**src/rtl/mem_port_arbiter_if.sv**
```systemverilog
// Bus bundle between the two requesters, the arbiter and MEMORY.
// Lock inputs exist only when MEM_ARB_LOCK_EN is defined.
interface mem_port_arbiter_if #(
    parameter int WIDTH = 32
);
    logic             req0_i;
    logic             we0_i;
    logic [WIDTH-1:0] addr0_i;
    logic [WIDTH-1:0] wdata0_i;
    logic             gnt0_o;
    logic             rvalid0_o;
    logic [WIDTH-1:0] rdata0_o;

    logic             req1_i;
    logic             we1_i;
    logic [WIDTH-1:0] addr1_i;
    logic [WIDTH-1:0] wdata1_i;
    logic             gnt1_o;
    logic             rvalid1_o;
    logic [WIDTH-1:0] rdata1_o;

`ifdef MEM_ARB_LOCK_EN
    logic             lock0_i;
    logic             lock1_i;
`endif

    logic             memread_o;
    logic             memwrite_o;
    logic [WIDTH-1:0] memaddr_o;
    logic [WIDTH-1:0] memwdata_o;
    logic [WIDTH-1:0] memrdata_i;

    // Arbiter side
    modport slave (
`ifdef MEM_ARB_LOCK_EN
        input  lock0_i, lock1_i,
`endif
        input  req0_i, we0_i, addr0_i, wdata0_i,
        input  req1_i, we1_i, addr1_i, wdata1_i,
        input  memrdata_i,
        output gnt0_o, rvalid0_o, rdata0_o,
        output gnt1_o, rvalid1_o, rdata1_o,
        output memread_o, memwrite_o, memaddr_o, memwdata_o
    );

    // Requester / memory side
    modport master (
`ifdef MEM_ARB_LOCK_EN
        output lock0_i, lock1_i,
`endif
        output req0_i, we0_i, addr0_i, wdata0_i,
        output req1_i, we1_i, addr1_i, wdata1_i,
        output memrdata_i,
        input  gnt0_o, rvalid0_o, rdata0_o,
        input  gnt1_o, rvalid1_o, rdata1_o,
        input  memread_o, memwrite_o, memaddr_o, memwdata_o
    );
endinterface

```
**src/rtl/mem_port_arbiter.sv**
```systemverilog
// Two-port round-robin arbiter for the single MEMORY port, one access per cycle,
// read data returned to the issuer one cycle later. MEM_ARB_LOCK_EN adds grant locking.
module mem_port_arbiter #(
    parameter int WIDTH    = 32,
    parameter int MAX_HOLD = 8
) (
    input  logic                clk,
    input  logic                rst,
    mem_port_arbiter_if.slave   bus
);
    logic [1:0]       req_vec;
    logic [1:0]       we_vec;
    logic [WIDTH-1:0] addr_arr  [2];
    logic [WIDTH-1:0] wdata_arr [2];
    logic [1:0]       gnt_vec;
    logic [1:0]       rvalid_vec;
    logic [WIDTH-1:0] rdata_arr [2];

    logic last_grant_reg, last_grant_next;
    logic rd_pend_reg,    rd_pend_next;
    logic rd_owner_reg,   rd_owner_next;

    logic rr_port;
    logic gnt_valid;
    logic gnt_port;
    logic issue;

    assign req_vec      = {bus.req1_i, bus.req0_i};
    assign we_vec       = {bus.we1_i,  bus.we0_i};
    assign addr_arr[0]  = bus.addr0_i;
    assign addr_arr[1]  = bus.addr1_i;
    assign wdata_arr[0] = bus.wdata0_i;
    assign wdata_arr[1] = bus.wdata1_i;

    always_comb begin
        rr_port = 1'b0;
        case (req_vec)
            2'b01:   rr_port = 1'b0;
            2'b10:   rr_port = 1'b1;
            2'b11:   rr_port = ~last_grant_reg;
            default: rr_port = 1'b0;
        endcase
    end

`ifdef MEM_ARB_LOCK_EN
    localparam logic [7:0] HOLD_MAX = 8'(MAX_HOLD);

    logic [1:0] lock_vec;
    logic       locked_reg,     locked_next;
    logic       lock_owner_reg, lock_owner_next;
    logic [7:0] hold_cnt_reg,   hold_cnt_next;
    logic       lock_hold;
    logic       force_rel;

    assign lock_vec = {bus.lock1_i, bus.lock0_i};

    always_comb begin
        lock_hold       = locked_reg && req_vec[lock_owner_reg] && lock_vec[lock_owner_reg];
        // Once the hold budget is spent, a waiting peer takes the next slot.
        force_rel       = lock_hold && (hold_cnt_reg >= HOLD_MAX) && req_vec[~lock_owner_reg];
        gnt_valid       = |req_vec;
        gnt_port        = rr_port;
        locked_next     = 1'b0;
        lock_owner_next = lock_owner_reg;
        hold_cnt_next   = 8'd0;
        if (force_rel) begin
            gnt_port = ~lock_owner_reg;
        end else if (lock_hold) begin
            gnt_port = lock_owner_reg;
        end
        if (gnt_valid && !force_rel && lock_vec[gnt_port]) begin
            locked_next     = 1'b1;
            lock_owner_next = gnt_port;
            if (!lock_hold) begin
                hold_cnt_next = 8'd1;
            end else if (hold_cnt_reg < HOLD_MAX) begin
                hold_cnt_next = hold_cnt_reg + 8'd1;
            end else begin
                hold_cnt_next = hold_cnt_reg;
            end
        end
    end

    always_ff @(posedge clk or negedge rst) begin
        if (!rst) begin
            locked_reg     <= 1'b0;
            lock_owner_reg <= 1'b0;
            hold_cnt_reg   <= 8'd0;
        end else begin
            locked_reg     <= locked_next;
            lock_owner_reg <= lock_owner_next;
            hold_cnt_reg   <= hold_cnt_next;
        end
    end
`else
    always_comb begin
        gnt_valid = |req_vec;
        gnt_port  = rr_port;
    end
`endif

    // Outputs are forced low combinationally while reset is held.
    assign issue = rst && gnt_valid;

    assign bus.memread_o  = issue && !we_vec[gnt_port];
    assign bus.memwrite_o = issue &&  we_vec[gnt_port];
    assign bus.memaddr_o  = issue ? addr_arr[gnt_port]  : '0;
    assign bus.memwdata_o = issue ? wdata_arr[gnt_port] : '0;

    always_comb begin
        last_grant_next = last_grant_reg;
        rd_owner_next   = rd_owner_reg;
        rd_pend_next    = 1'b0;
        if (gnt_valid) begin
            last_grant_next = gnt_port;
            rd_owner_next   = gnt_port;
            rd_pend_next    = !we_vec[gnt_port];
        end
    end

    always_ff @(posedge clk or negedge rst) begin
        if (!rst) begin
            last_grant_reg <= 1'b1;
            rd_pend_reg    <= 1'b0;
            rd_owner_reg   <= 1'b0;
        end else begin
            last_grant_reg <= last_grant_next;
            rd_pend_reg    <= rd_pend_next;
            rd_owner_reg   <= rd_owner_next;
        end
    end

    generate
        for (genvar gi = 0; gi < 2; gi++) begin : g_port
            assign gnt_vec[gi]    = issue && (gnt_port == 1'(gi));
            assign rvalid_vec[gi] = rst && rd_pend_reg && (rd_owner_reg == 1'(gi));
            assign rdata_arr[gi]  = rvalid_vec[gi] ? bus.memrdata_i : '0;
        end
    endgenerate

    assign bus.gnt0_o    = gnt_vec[0];
    assign bus.gnt1_o    = gnt_vec[1];
    assign bus.rvalid0_o = rvalid_vec[0];
    assign bus.rvalid1_o = rvalid_vec[1];
    assign bus.rdata0_o  = rdata_arr[0];
    assign bus.rdata1_o  = rdata_arr[1];
endmodule

```
**src/flat_wrapper.sv**
```systemverilog
// flat-port wrapper written by rule: the top's interface ports become plain ports
module mem_port_arbiter_flat 
#(
    parameter int WIDTH    = 32,
    parameter int MAX_HOLD = 8
)
  (clk, rst, bus_req0_i, bus_we0_i, bus_addr0_i, bus_wdata0_i, bus_req1_i, bus_we1_i, bus_addr1_i, bus_wdata1_i, bus_memrdata_i, bus_gnt0_o, bus_rvalid0_o, bus_rdata0_o, bus_gnt1_o, bus_rvalid1_o, bus_rdata1_o, bus_memread_o, bus_memwrite_o, bus_memaddr_o, bus_memwdata_o);
  mem_port_arbiter_if #(.WIDTH(WIDTH)) bus_i ();
  input  logic clk;
  input  logic rst;
  input wire logic [$bits(bus_i.req0_i)-1:0] bus_req0_i;
  input wire logic [$bits(bus_i.we0_i)-1:0] bus_we0_i;
  input wire logic [$bits(bus_i.addr0_i)-1:0] bus_addr0_i;
  input wire logic [$bits(bus_i.wdata0_i)-1:0] bus_wdata0_i;
  input wire logic [$bits(bus_i.req1_i)-1:0] bus_req1_i;
  input wire logic [$bits(bus_i.we1_i)-1:0] bus_we1_i;
  input wire logic [$bits(bus_i.addr1_i)-1:0] bus_addr1_i;
  input wire logic [$bits(bus_i.wdata1_i)-1:0] bus_wdata1_i;
  input wire logic [$bits(bus_i.memrdata_i)-1:0] bus_memrdata_i;
  output wire logic [$bits(bus_i.gnt0_o)-1:0] bus_gnt0_o;
  output wire logic [$bits(bus_i.rvalid0_o)-1:0] bus_rvalid0_o;
  output wire logic [$bits(bus_i.rdata0_o)-1:0] bus_rdata0_o;
  output wire logic [$bits(bus_i.gnt1_o)-1:0] bus_gnt1_o;
  output wire logic [$bits(bus_i.rvalid1_o)-1:0] bus_rvalid1_o;
  output wire logic [$bits(bus_i.rdata1_o)-1:0] bus_rdata1_o;
  output wire logic [$bits(bus_i.memread_o)-1:0] bus_memread_o;
  output wire logic [$bits(bus_i.memwrite_o)-1:0] bus_memwrite_o;
  output wire logic [$bits(bus_i.memaddr_o)-1:0] bus_memaddr_o;
  output wire logic [$bits(bus_i.memwdata_o)-1:0] bus_memwdata_o;
  assign bus_i.req0_i = bus_req0_i;
  assign bus_i.we0_i = bus_we0_i;
  assign bus_i.addr0_i = bus_addr0_i;
  assign bus_i.wdata0_i = bus_wdata0_i;
  assign bus_i.req1_i = bus_req1_i;
  assign bus_i.we1_i = bus_we1_i;
  assign bus_i.addr1_i = bus_addr1_i;
  assign bus_i.wdata1_i = bus_wdata1_i;
  assign bus_i.memrdata_i = bus_memrdata_i;
  assign bus_gnt0_o = bus_i.gnt0_o;
  assign bus_rvalid0_o = bus_i.rvalid0_o;
  assign bus_rdata0_o = bus_i.rdata0_o;
  assign bus_gnt1_o = bus_i.gnt1_o;
  assign bus_rvalid1_o = bus_i.rvalid1_o;
  assign bus_rdata1_o = bus_i.rdata1_o;
  assign bus_memread_o = bus_i.memread_o;
  assign bus_memwrite_o = bus_i.memwrite_o;
  assign bus_memaddr_o = bus_i.memaddr_o;
  assign bus_memwdata_o = bus_i.memwdata_o;
  mem_port_arbiter #(.WIDTH(WIDTH), .MAX_HOLD(MAX_HOLD)) u_core (.clk(clk), .rst(rst), .bus(bus_i));
endmodule
```
**config.mk**
```make
export PLATFORM = ihp-sg13g2
export DESIGN_NAME = mem_port_arbiter_flat
export DESIGN_NICKNAME = d
export VERILOG_FILES = /design/src/rtl/mem_port_arbiter_if.sv /design/src/rtl/mem_port_arbiter.sv /design/src/flat_wrapper.sv
export SDC_FILE = /design/constraint.sdc
export NUM_CORES = 1
export LEC_CHECK = 0
export BUFFER_PORTS_ARGS = -buffer_cell sg13g2_buf_2
export CAP_MARGIN = 0
export CORE_ASPECT_RATIO = 1.5
export CORE_MARGIN = 24
export CORE_UTILIZATION = 36
export DETAILED_ROUTE_END_ITERATION = 8
export PLACE_DENSITY = 0.95
export SKIP_CTS_REPAIR_TIMING = 1
export SLEW_MARGIN = 10
export SYNTH_ARGS = -nofsm -noshare
export SYNTH_HDL_FRONTEND = slang
export SYNTH_SLANG_ARGS = --single-unit
```
**constraint.sdc**
```tcl
create_clock -name clk -period 2.82 [get_ports clk]
set_clock_uncertainty 0.15 [all_clocks]
set_input_delay 0.564 -clock clk [delete_from_list [all_inputs] [get_ports clk]]
set_output_delay 0.564 -clock clk [all_outputs]
set_load 0.02 [all_outputs]
```
==> impl_metrics.json, run 1 <==
{
  "outcome": "complete, no violations",
  "max_cap_violations": 0,
  "cts_tree": "done",
  "ys_seq_area_share_pct": 4.57,
  "clock_latency_ns": 0.15,
  "route.vias.total": 3562,
  "p_total_mw": 0.498,
  "period_share_pct": 84.5,
  "maxSlewViolCount": 0,
  "timing.critical_path.from": "bus_req1_i",
  "io_buffers": 299,
  "diodes": 0,
  "fp-row-count": 29,
  "p_sw_mw": 0.230,
  "die_area_sq_um": 20500,
  "wl_um": 19500,
  "viasPerCell": 5.50,
  "p_per_area_nw_per_um2": 84.4,
  "route.detailed.drc": 0,
  "crit_fanout": 8,
  "combPwrFrac_pct": 76.0,
  "pin_count": 300,
  "setup_violations": 0,
  "grt_pass1_wl_um": 26900,
  "cts-root-buf": "buf_4",
  "r2r-start": "u_core.last_grant_reg$_DFFE_PN1P_",
  "rsz0062_at_grt": "false",
  "area_delta_synth_final_pct": 83.4,
  "syn_nets": 492,
  "antenna_left": 0,
  "rr_worst_depth": 5,
  "chipHeight_um": 164,
  "timing.fmax_mhz": 420,
  "finalHoldViolations": 0,
  "dp.cells": 644,
  "period_needed_ns": 2.38,
  "grt_overflow_total": 0,
  "clockBufferDepth": 2,
  "netlist-cell-type-count": 17,
  "syn_area_sq_um": 3220,
  "grt_antenna_before_repair": 0,
  "synth_cells": 326,
  "swShare_pct": 46.3,
  "slew_headroom_pct": 93.7,
  "drv_fanout": 0,
  "cts.sinks": 3,
  "rr_endpoint": "u_core.rd_owner_reg$_DFFE_PN0P_",
  "grt_pass1_vias": 3344,
  "hold_depth": 2,
  "tap_cells": 0,
  "p_int_mw": 0.268,
  "fin_nets": 815,
  "clkTransAtPathRegs_ns": 0.03,
  "start_util_pct": 38.2,
  "cts-buffers-inserted": 3,
  "cp-end-kind": "output port",
  "fin_cells": 648,
  "vdd_drop_max_v": 0.00139,
  "clkPwrFrac_pct": 10.8,
  "drtIter0Drc": 252,
  "dp.final_hpwl_um": 17800,
  "post_drt_wl_per_cell_um": 30.1,
  "worstSetupPathType": "primary input to output port",
  "finalSetupTns_ns": 0,
  "ys_ff_latch": 3,
  "die_width_um": 125,
  "leakagePower_nw": 209,
  "grt_max_degree": 9,
  "cp_data_required_time_ns": 2.11,
  "firstDrtPassIters": 4,
  "yosys_warnings": 1,
  "arrival_ns": 1.67,
  "synth.avg_cell_area_sq_um": 9.87,
  "hp-class": "flip-flop to flip-flop",
  "worst_slack_ns": 0.437,
  "grt.total_usage_pct": 12.2,
  "r2r_setup_slack_ns": 1.68,
  "layout-drive-gt1-share_pct": 47.1,
  "core-area_sq_um": 8420,
  "start_kind": "primary input",
  "power_frac_seq_pct": 13.2,
  "place_ws_ns": 0.465,
  "fin_util_pct": 70.1,
  "tightest_slew_ns": 0.159,
  "crit_path_end": "bus_memwdata_o[12]",
  "cts-htree-levels": 1,
  "place_congestion": 0.660
}
-- metal layers --
layer / wire (um) / vias to the layer above / global-route usage (%)
Metal4: 661 / 2 / 0
Metal2: 10100 / 1619 / 32.0
Metal1: - / 1787 / -
Metal5: 2 / - / 0
Metal3: 8810 / 154 / 18.6
-- stage by stage --
step | area [sq um] | hold slack, ns
final | 5900 | 0.222
after global routing | 5900 | 0.251
after CTS | 5900 | 0.227
after detailed placement | 5850 | 0.219
after global placement | 5850 | 0.169
after floorplan | 3220 | 0.150
-- power groups by stage --
stage / logic [mW] / registers (mW) / clock network [mW]
3_5_place_dp: 0.375 / 0.0663 / 0
2_1_floorplan: 0.212 / 0.0650 / 0
3_3_place_gp: 0.365 / 0.0661 / 0
6_report: 0.379 / 0.0658 / 0.0537
5_1_grt: 0.409 / 0.0664 / 0.0581
4_1_cts: 0.376 / 0.0659 / 0.0547
-- how the worst min path moves through the flow --
stage                                        end                               from  slack [ns]
2_1_floorplan    u_core.rd_owner_reg$_DFFE_PN0P_    u_core.rd_owner_reg$_DFFE_PN0P_        0.15
3_3_place_gp     u_core.rd_owner_reg$_DFFE_PN0P_    u_core.rd_owner_reg$_DFFE_PN0P_        0.17
3_5_place_dp   u_core.last_grant_reg$_DFFE_PN1P_  u_core.last_grant_reg$_DFFE_PN1P_        0.22
4_1_cts        u_core.last_grant_reg$_DFFE_PN1P_  u_core.last_grant_reg$_DFFE_PN1P_        0.23
5_1_grt          u_core.rd_owner_reg$_DFFE_PN0P_    u_core.rd_owner_reg$_DFFE_PN0P_        0.25
6_report       u_core.last_grant_reg$_DFFE_PN1P_  u_core.last_grant_reg$_DFFE_PN1P_        0.22
-- logic make-up after synthesis --
group	Yosys count	synth area share (%)
compound gates	68	19.2
flops	3	4.57
simple gates	205	58.4
buf+inv	50	17.8
-- Yosys cell counts --
master | instances | area share [%]
nand3_1 | 131 | 37
a21oi_1 | 67 | 19
and2_1 | 64 | 18
buf_2 | 19 | 5.4
buf_1 | 16 | 3.6
buf_8 | 8 | 5.9
inv_1 | 4 | 0.68
and3_1 | 3 | 1.2
dfrbpq_1 | 3 | 4.6
buf_4 | 2 | 0.90
nand3b_1 | 2 | 0.79
nor2_1 | 2 | 0.45
buf_16 | 1 | 1.4
nand2_1 | 1 | 0.23
nand2_2 | 1 | 0.34
nand2b_2 | 1 | 0.45
o21ai_1 | 1 | 0.28
-- final cells by class --
type                            count  area, sq um
Timing Repair Buffer              364         3190
Clock buffer                        3         43.5
Clock inverter                      1         5.44
Multi-Input combinational cell    273         2500
Sequential cell                     3          147
Fill cell                         434         2520
Inverter                            4         21.8
-- cell usage in the layout, fill, tap and decap left out --
cell type	netlist	final
buf_1	16	64
nand3_1	131	131
nand2b_2	1	1
buf_4	2	3
nand3b_1	2	2
nand2_2	1	1
buf_2	19	300
o21ai_1	1	1
nand2_1	1	1
a21oi_1	67	67
and2_1	64	64
nor2_1	2	2
dfrbpq_1	3	3
inv_1	4	5
and3_1	3	3
-- critical path: stages --
cell and delay [ns]:
buf_2 0.09, buf_1 0.14, buf_1 0.17, buf_1 0.16, buf_1 0.18, nand3_1 0.12, a21oi_1 0.11, buf_2 0.13
No activity file was read; power rests on OpenSTA's default activity.
==> run 2, diff against run 1 <==
- CORE_UTILIZATION: 36 -> 34
- PLACE_DENSITY: 0.95 -> 0.93
- clock period: 2.82 -> 2.4 ns (I/O delays scaled with it)
==> impl_metrics.json, run 2 (synthesis results as in run 1) <==
{
  "grt_pass1_wl_um": 26900,
  "drtIter0Drc": 214,
  "fin_nets": 816,
  "rsz0062_at_grt": "false",
  "wl_um": 19400,
  "cts_tree": "done",
  "slew_headroom_pct": 93.5,
  "crit_fanout": 8,
  "drv_fanout": 0,
  "worstSetupPathType": "primary input to output port",
  "finalSetupTns_ns": 0,
  "cp-end-kind": "output port",
  "route.metal4.wl_um": 717,
  "clockBufferDepth": 2,
  "cts-buffers-inserted": 3,
  "period_needed_ns": 2.03,
  "fin_util_pct": 66.0,
  "final_common_cell": "buf_2",
  "area_delta_synth_final_pct": 84.3,
  "post_drt_wl_per_cell_um": 29.9,
  "diodes": 0,
  "hp-class": "flip-flop to flip-flop",
  "cts-htree-levels": 1,
  "route.detailed.drc": 0,
  "clkTransAtPathRegs_ns": 0.03,
  "die_width_um": 127,
  "layout-drive-gt1-share_pct": 47.8,
  "highest_layer": "Metal5",
  "route.vias.total": 3584,
  "leakagePower_nw": 235,
  "worst_slack_ns": 0.368,
  "arrival_ns": 1.40,
  "period_share_pct": 84.7,
  "finalHoldViolations": 0,
  "fill_cells": 519,
  "firstDrtPassIters": 4,
  "start_kind": "primary input",
  "outcome": "complete, no violations",
  "p_per_area_nw_per_um2": 98.8,
  "cp_data_required_time_ns": 1.77,
  "viasPerCell": 5.52,
  "core-area_sq_um": 8980,
  "pin_count": 300,
  "max_cap_violations": 0,
  "vdd_drop_max_v": 0.00115,
  "tap_cells": 0,
  "final_cell_mix": "buf_2 (303), nand3_1 (131), a21oi_1 (67)",
  "tightest_slew_ns": 0.163,
  "place_congestion": 0.672,
  "wl_metal3_um": 8840,
  "place_ws_ns": 0.372,
  "die_area_sq_um": 21300,
  "io_buffers": 299,
  "grt_max_degree": 9,
  "setup_violations": 0,
  "clock_latency_ns": 0.15,
  "grt.total_usage_pct": 11.7,
  "grt_antenna_before_repair": 0,
  "chipHeight_um": 167,
  "p_total_mw": 0.586,
  "dp.final_hpwl_um": 17700,
  "cts.sinks": 3,
  "wl_metal2_um": 9830,
  "cts-root-buf": "buf_4",
  "fp-row-count": 30,
  "maxSlewViolCount": 0,
  "timing.fmax_mhz": 492,
  "grt_pass1_vias": 3371,
  "antenna_left": 0,
  "start_util_pct": 35.8,
  "grt_overflow_total": 0
}
run 2: cell count changes in the layout (fill, tap and decap cells not counted):
cell	change
buf_1	-4
buf_2	+3
buf_4	+2
run 2: final timing paths:
path,depth (start not counted),to,slack (ns),from
max,7,bus_memaddr_o[27],0.37,bus_req0_i
min,2,u_core.rd_owner_reg$_DFFE_PN0P_,0.20,u_core.rd_owner_reg$_DFFE_PN0P_
max reg2reg,5,u_core.rd_pend_reg$_DFF_PN0_,1.34,u_core.last_grant_reg$_DFFE_PN1P_
min reg2reg,2,u_core.rd_owner_reg$_DFFE_PN0P_,0.20,u_core.rd_owner_reg$_DFFE_PN0P_
max in group asynchronous,2,u_core.rd_owner_reg$_DFFE_PN0P_,1.56,rst
min in group asynchronous,2,u_core.rd_pend_reg$_DFF_PN0_,0.52,rst
run 2: per-layer routing:
metal / GRT usage, % / up-vias
Metal3: 17.8 / 130
Metal1: - / 1792
Metal5: 0 / -
Metal2: 29.4 / 1660
Metal4: 0.599 / 2
run 2: area by class of cell:
type,instances,area (sq um),area share (%)
multi-input cells,273,2500,42.1
flip-flops and latches,3,147,2.48
clock inverters,1,5.44,0.0918
clock buffers,3,43.5,0.735
inverters,4,21.8,0.367
repair buffers,365,3210,54.2
run 2: stage by stage:
step / hold slack [ns] / area, sq um / cells
6_report: 0.195 / 5930 / 649
5_1_grt: 0.234 / 5930 / 649
4_1_cts: 0.192 / 5930 / 649
3_5_place_dp: 0.186 / 5880 / 645
3_3_place_gp: 0.173 / 5880 / 645
2_1_floorplan: 0.150 / 3220 / 326
run 2: critical path: stages:
cell and delay, ns:
buf_2 0.09, buf_2 0.14, buf_1 0.17, buf_1 0.19
nand3_1 0.11, a21oi_1 0.10, buf_2 0.12
run 2: where the power goes:
group / total, mW / internal [mW] / switching [mW]
clock: 0.0623 / 0.0465 / 0.0156
sequential: 0.0771 / 0.0739 / 0.00325
combinational: 0.446 / 0.196 / 0.250
total: 0.586 / 0.317 / 0.269
==> run 3, diff against run 2 <==
- CORE_UTILIZATION: 34 -> 30
- PLACE_DENSITY: 0.93 -> 0.87
- clock period: 2.4 -> 1.8 ns (I/O delays scaled with it)
==> impl_metrics.json, run 3 (synthesis results as in run 1) <==
{
  "outcome": "complete, no violations",
  "leakagePower_nw": 306,
  "maxSlewViolCount": 0,
  "io_buffers": 299,
  "viasPerCell": 5.30,
  "final_common_cell": "buf_2",
  "start_kind": "primary input",
  "antenna_left": 0,
  "cp-end-kind": "output port",
  "period_share_pct": 94.0,
  "crit_fanout": 8,
  "rsz0062_at_grt": "false",
  "clockBufferDepth": 2,
  "die_width_um": 133,
  "rr_worst_depth": 5,
  "place_congestion": 0.661,
  "pin_count": 300,
  "tightest_slew_ns": 0.157,
  "period_needed_ns": 1.69,
  "die_area_sq_um": 23200,
  "clkTransAtPathRegs_ns": 0.03,
  "use_metal2_pct": 26.1,
  "max_cap_violations": 0,
  "drtIter0Drc": 227,
  "grt_use_metal4_pct": 0.276,
  "post_drt_wl_per_cell_um": 29.6,
  "worstSetupPathType": "primary input to output port",
  "grt_busiest_layer": "Metal2",
  "grt_pass1_vias": 3323,
  "grt.total_usage_pct": 10.6,
  "fin_nets": 822,
  "timing.critical_path.from": "bus_req1_i",
  "setup_violations": 0,
  "core-area_sq_um": 10200,
  "drv_fanout": 0,
  "cts-buffers-inserted": 3,
  "timing.fmax_mhz": 591,
  "p_per_area_nw_per_um2": 131,
  "cts-root-buf": "buf_4",
  "timing.hold.ws_ns": 0.197,
  "crit_path_end": "bus_memaddr_o[30]",
  "r2r-start": "u_core.last_grant_reg$_DFFE_PN1P_",
  "r2r_setup_slack_ns": 0.80,
  "metal3_usage_pct": 17.0,
  "grt_antenna_before_repair": 0,
  "layout-drive-gt1-share_pct": 47.9,
  "wl_um": 19400,
  "hold_depth": 2,
  "dp.final_hpwl_um": 17600,
  "cts.sinks": 3,
  "final_cell_mix": "buf_2 (305), nand3_1 (131), a21oi_1 (67)",
  "start_util_pct": 31.5,
  "finalHoldViolations": 0,
  "chipHeight_um": 175,
  "clock_latency_ns": 0.15,
  "grt_max_degree": 9,
  "route.detailed.drc": 0,
  "route.vias.total": 3470,
  "grt_pass1_wl_um": 26700,
  "finalSetupTns_ns": 0,
  "area_delta_synth_final_pct": 86.7,
  "vdd_drop_max_v": 0.00102,
  "hp-class": "flip-flop to flip-flop",
  "arrival_ns": 1.18,
  "cts_tree": "done",
  "fill_cells": 636,
  "diodes": 0,
  "firstDrtPassIters": 4,
  "cp_data_required_time_ns": 1.29,
  "tap_cells": 0,
  "slew_headroom_pct": 93.8,
  "grt_overflow_total": 0,
  "cts-htree-levels": 1,
  "rr_endpoint": "u_core.rd_pend_reg$_DFF_PN0_",
  "fp-row-count": 32
}
[run 3: cell count changes in the layout (fill, tap and decap cells not counted)]
| cell | previous run | this run |
|---|---|---|
| buf_1 | 60 | 62 |
| buf_2 | 303 | 305 |
| buf_8 | 0 | 2 |
[run 3: per-stage QoR]
step / cells / cell area (sq um) / setup slack [ns] / utilization, % / power, mW
finish: 655 / 6010 / 0.108 / 58.8 / 0.789
global route: 655 / 6010 / 0.0369 / 58.8 / 0.846
CTS: 655 / 6010 / 0.114 / 58.8 / 0.790
detailed placement: 651 / 5960 / 0.116 / 58.3 / 0.705
global placement: 651 / 5960 / 0.154 / 58.3 / 0.690
floorplan: 326 / 3220 / 0.364 / - / 0.433
[run 3: routing by layer]
| metal | part of all wire (%) | routed length (um) |
|---|---|---|
| Metal5 | 0 | 0 |
| Metal2 | 50 | 9670 |
| Metal3 | 47 | 9100 |
| Metal4 | 3.2 | 625 |
[run 3: where the power goes]
group	internal [mW]	switching (mW)
sequential	0.0985	0.00389
clock	0.0620	0.0211
combinational	0.271	0.333
[run 3: worst min path at each step]
stage	startpoint	to	slack (ns)
3_5_place_dp	u_core.rd_owner_reg$_DFFE_PN0P_	u_core.rd_owner_reg$_DFFE_PN0P_	0.19
3_3_place_gp	u_core.rd_owner_reg$_DFFE_PN0P_	u_core.rd_owner_reg$_DFFE_PN0P_	0.17
5_1_grt	u_core.last_grant_reg$_DFFE_PN1P_	u_core.last_grant_reg$_DFFE_PN1P_	0.23
2_1_floorplan	u_core.rd_owner_reg$_DFFE_PN0P_	u_core.rd_owner_reg$_DFFE_PN0P_	0.15
4_1_cts	u_core.rd_owner_reg$_DFFE_PN0P_	u_core.rd_owner_reg$_DFFE_PN0P_	0.20
6_report	u_core.rd_owner_reg$_DFFE_PN0P_	u_core.rd_owner_reg$_DFFE_PN0P_	0.20
[run 3: worst max-delay path: stages]
cell and delay [ns]:
buf_2 0.09, nand2_2 0.05, buf_2 0.13, buf_1 0.19
nand3_1 0.13, a21oi_1 0.10, buf_2 0.12
[run 3: area by class of cell]
cell class              instances  area (sq um)  area share [%]
clock inverters                 1          5.44          0.0906
multi-input cells             273          2500            41.6
inverters                       4          21.8           0.362
repair buffers                371          3290            54.8
clock buffers                   3          43.5           0.725
flip-flops and latches          3           147            2.45
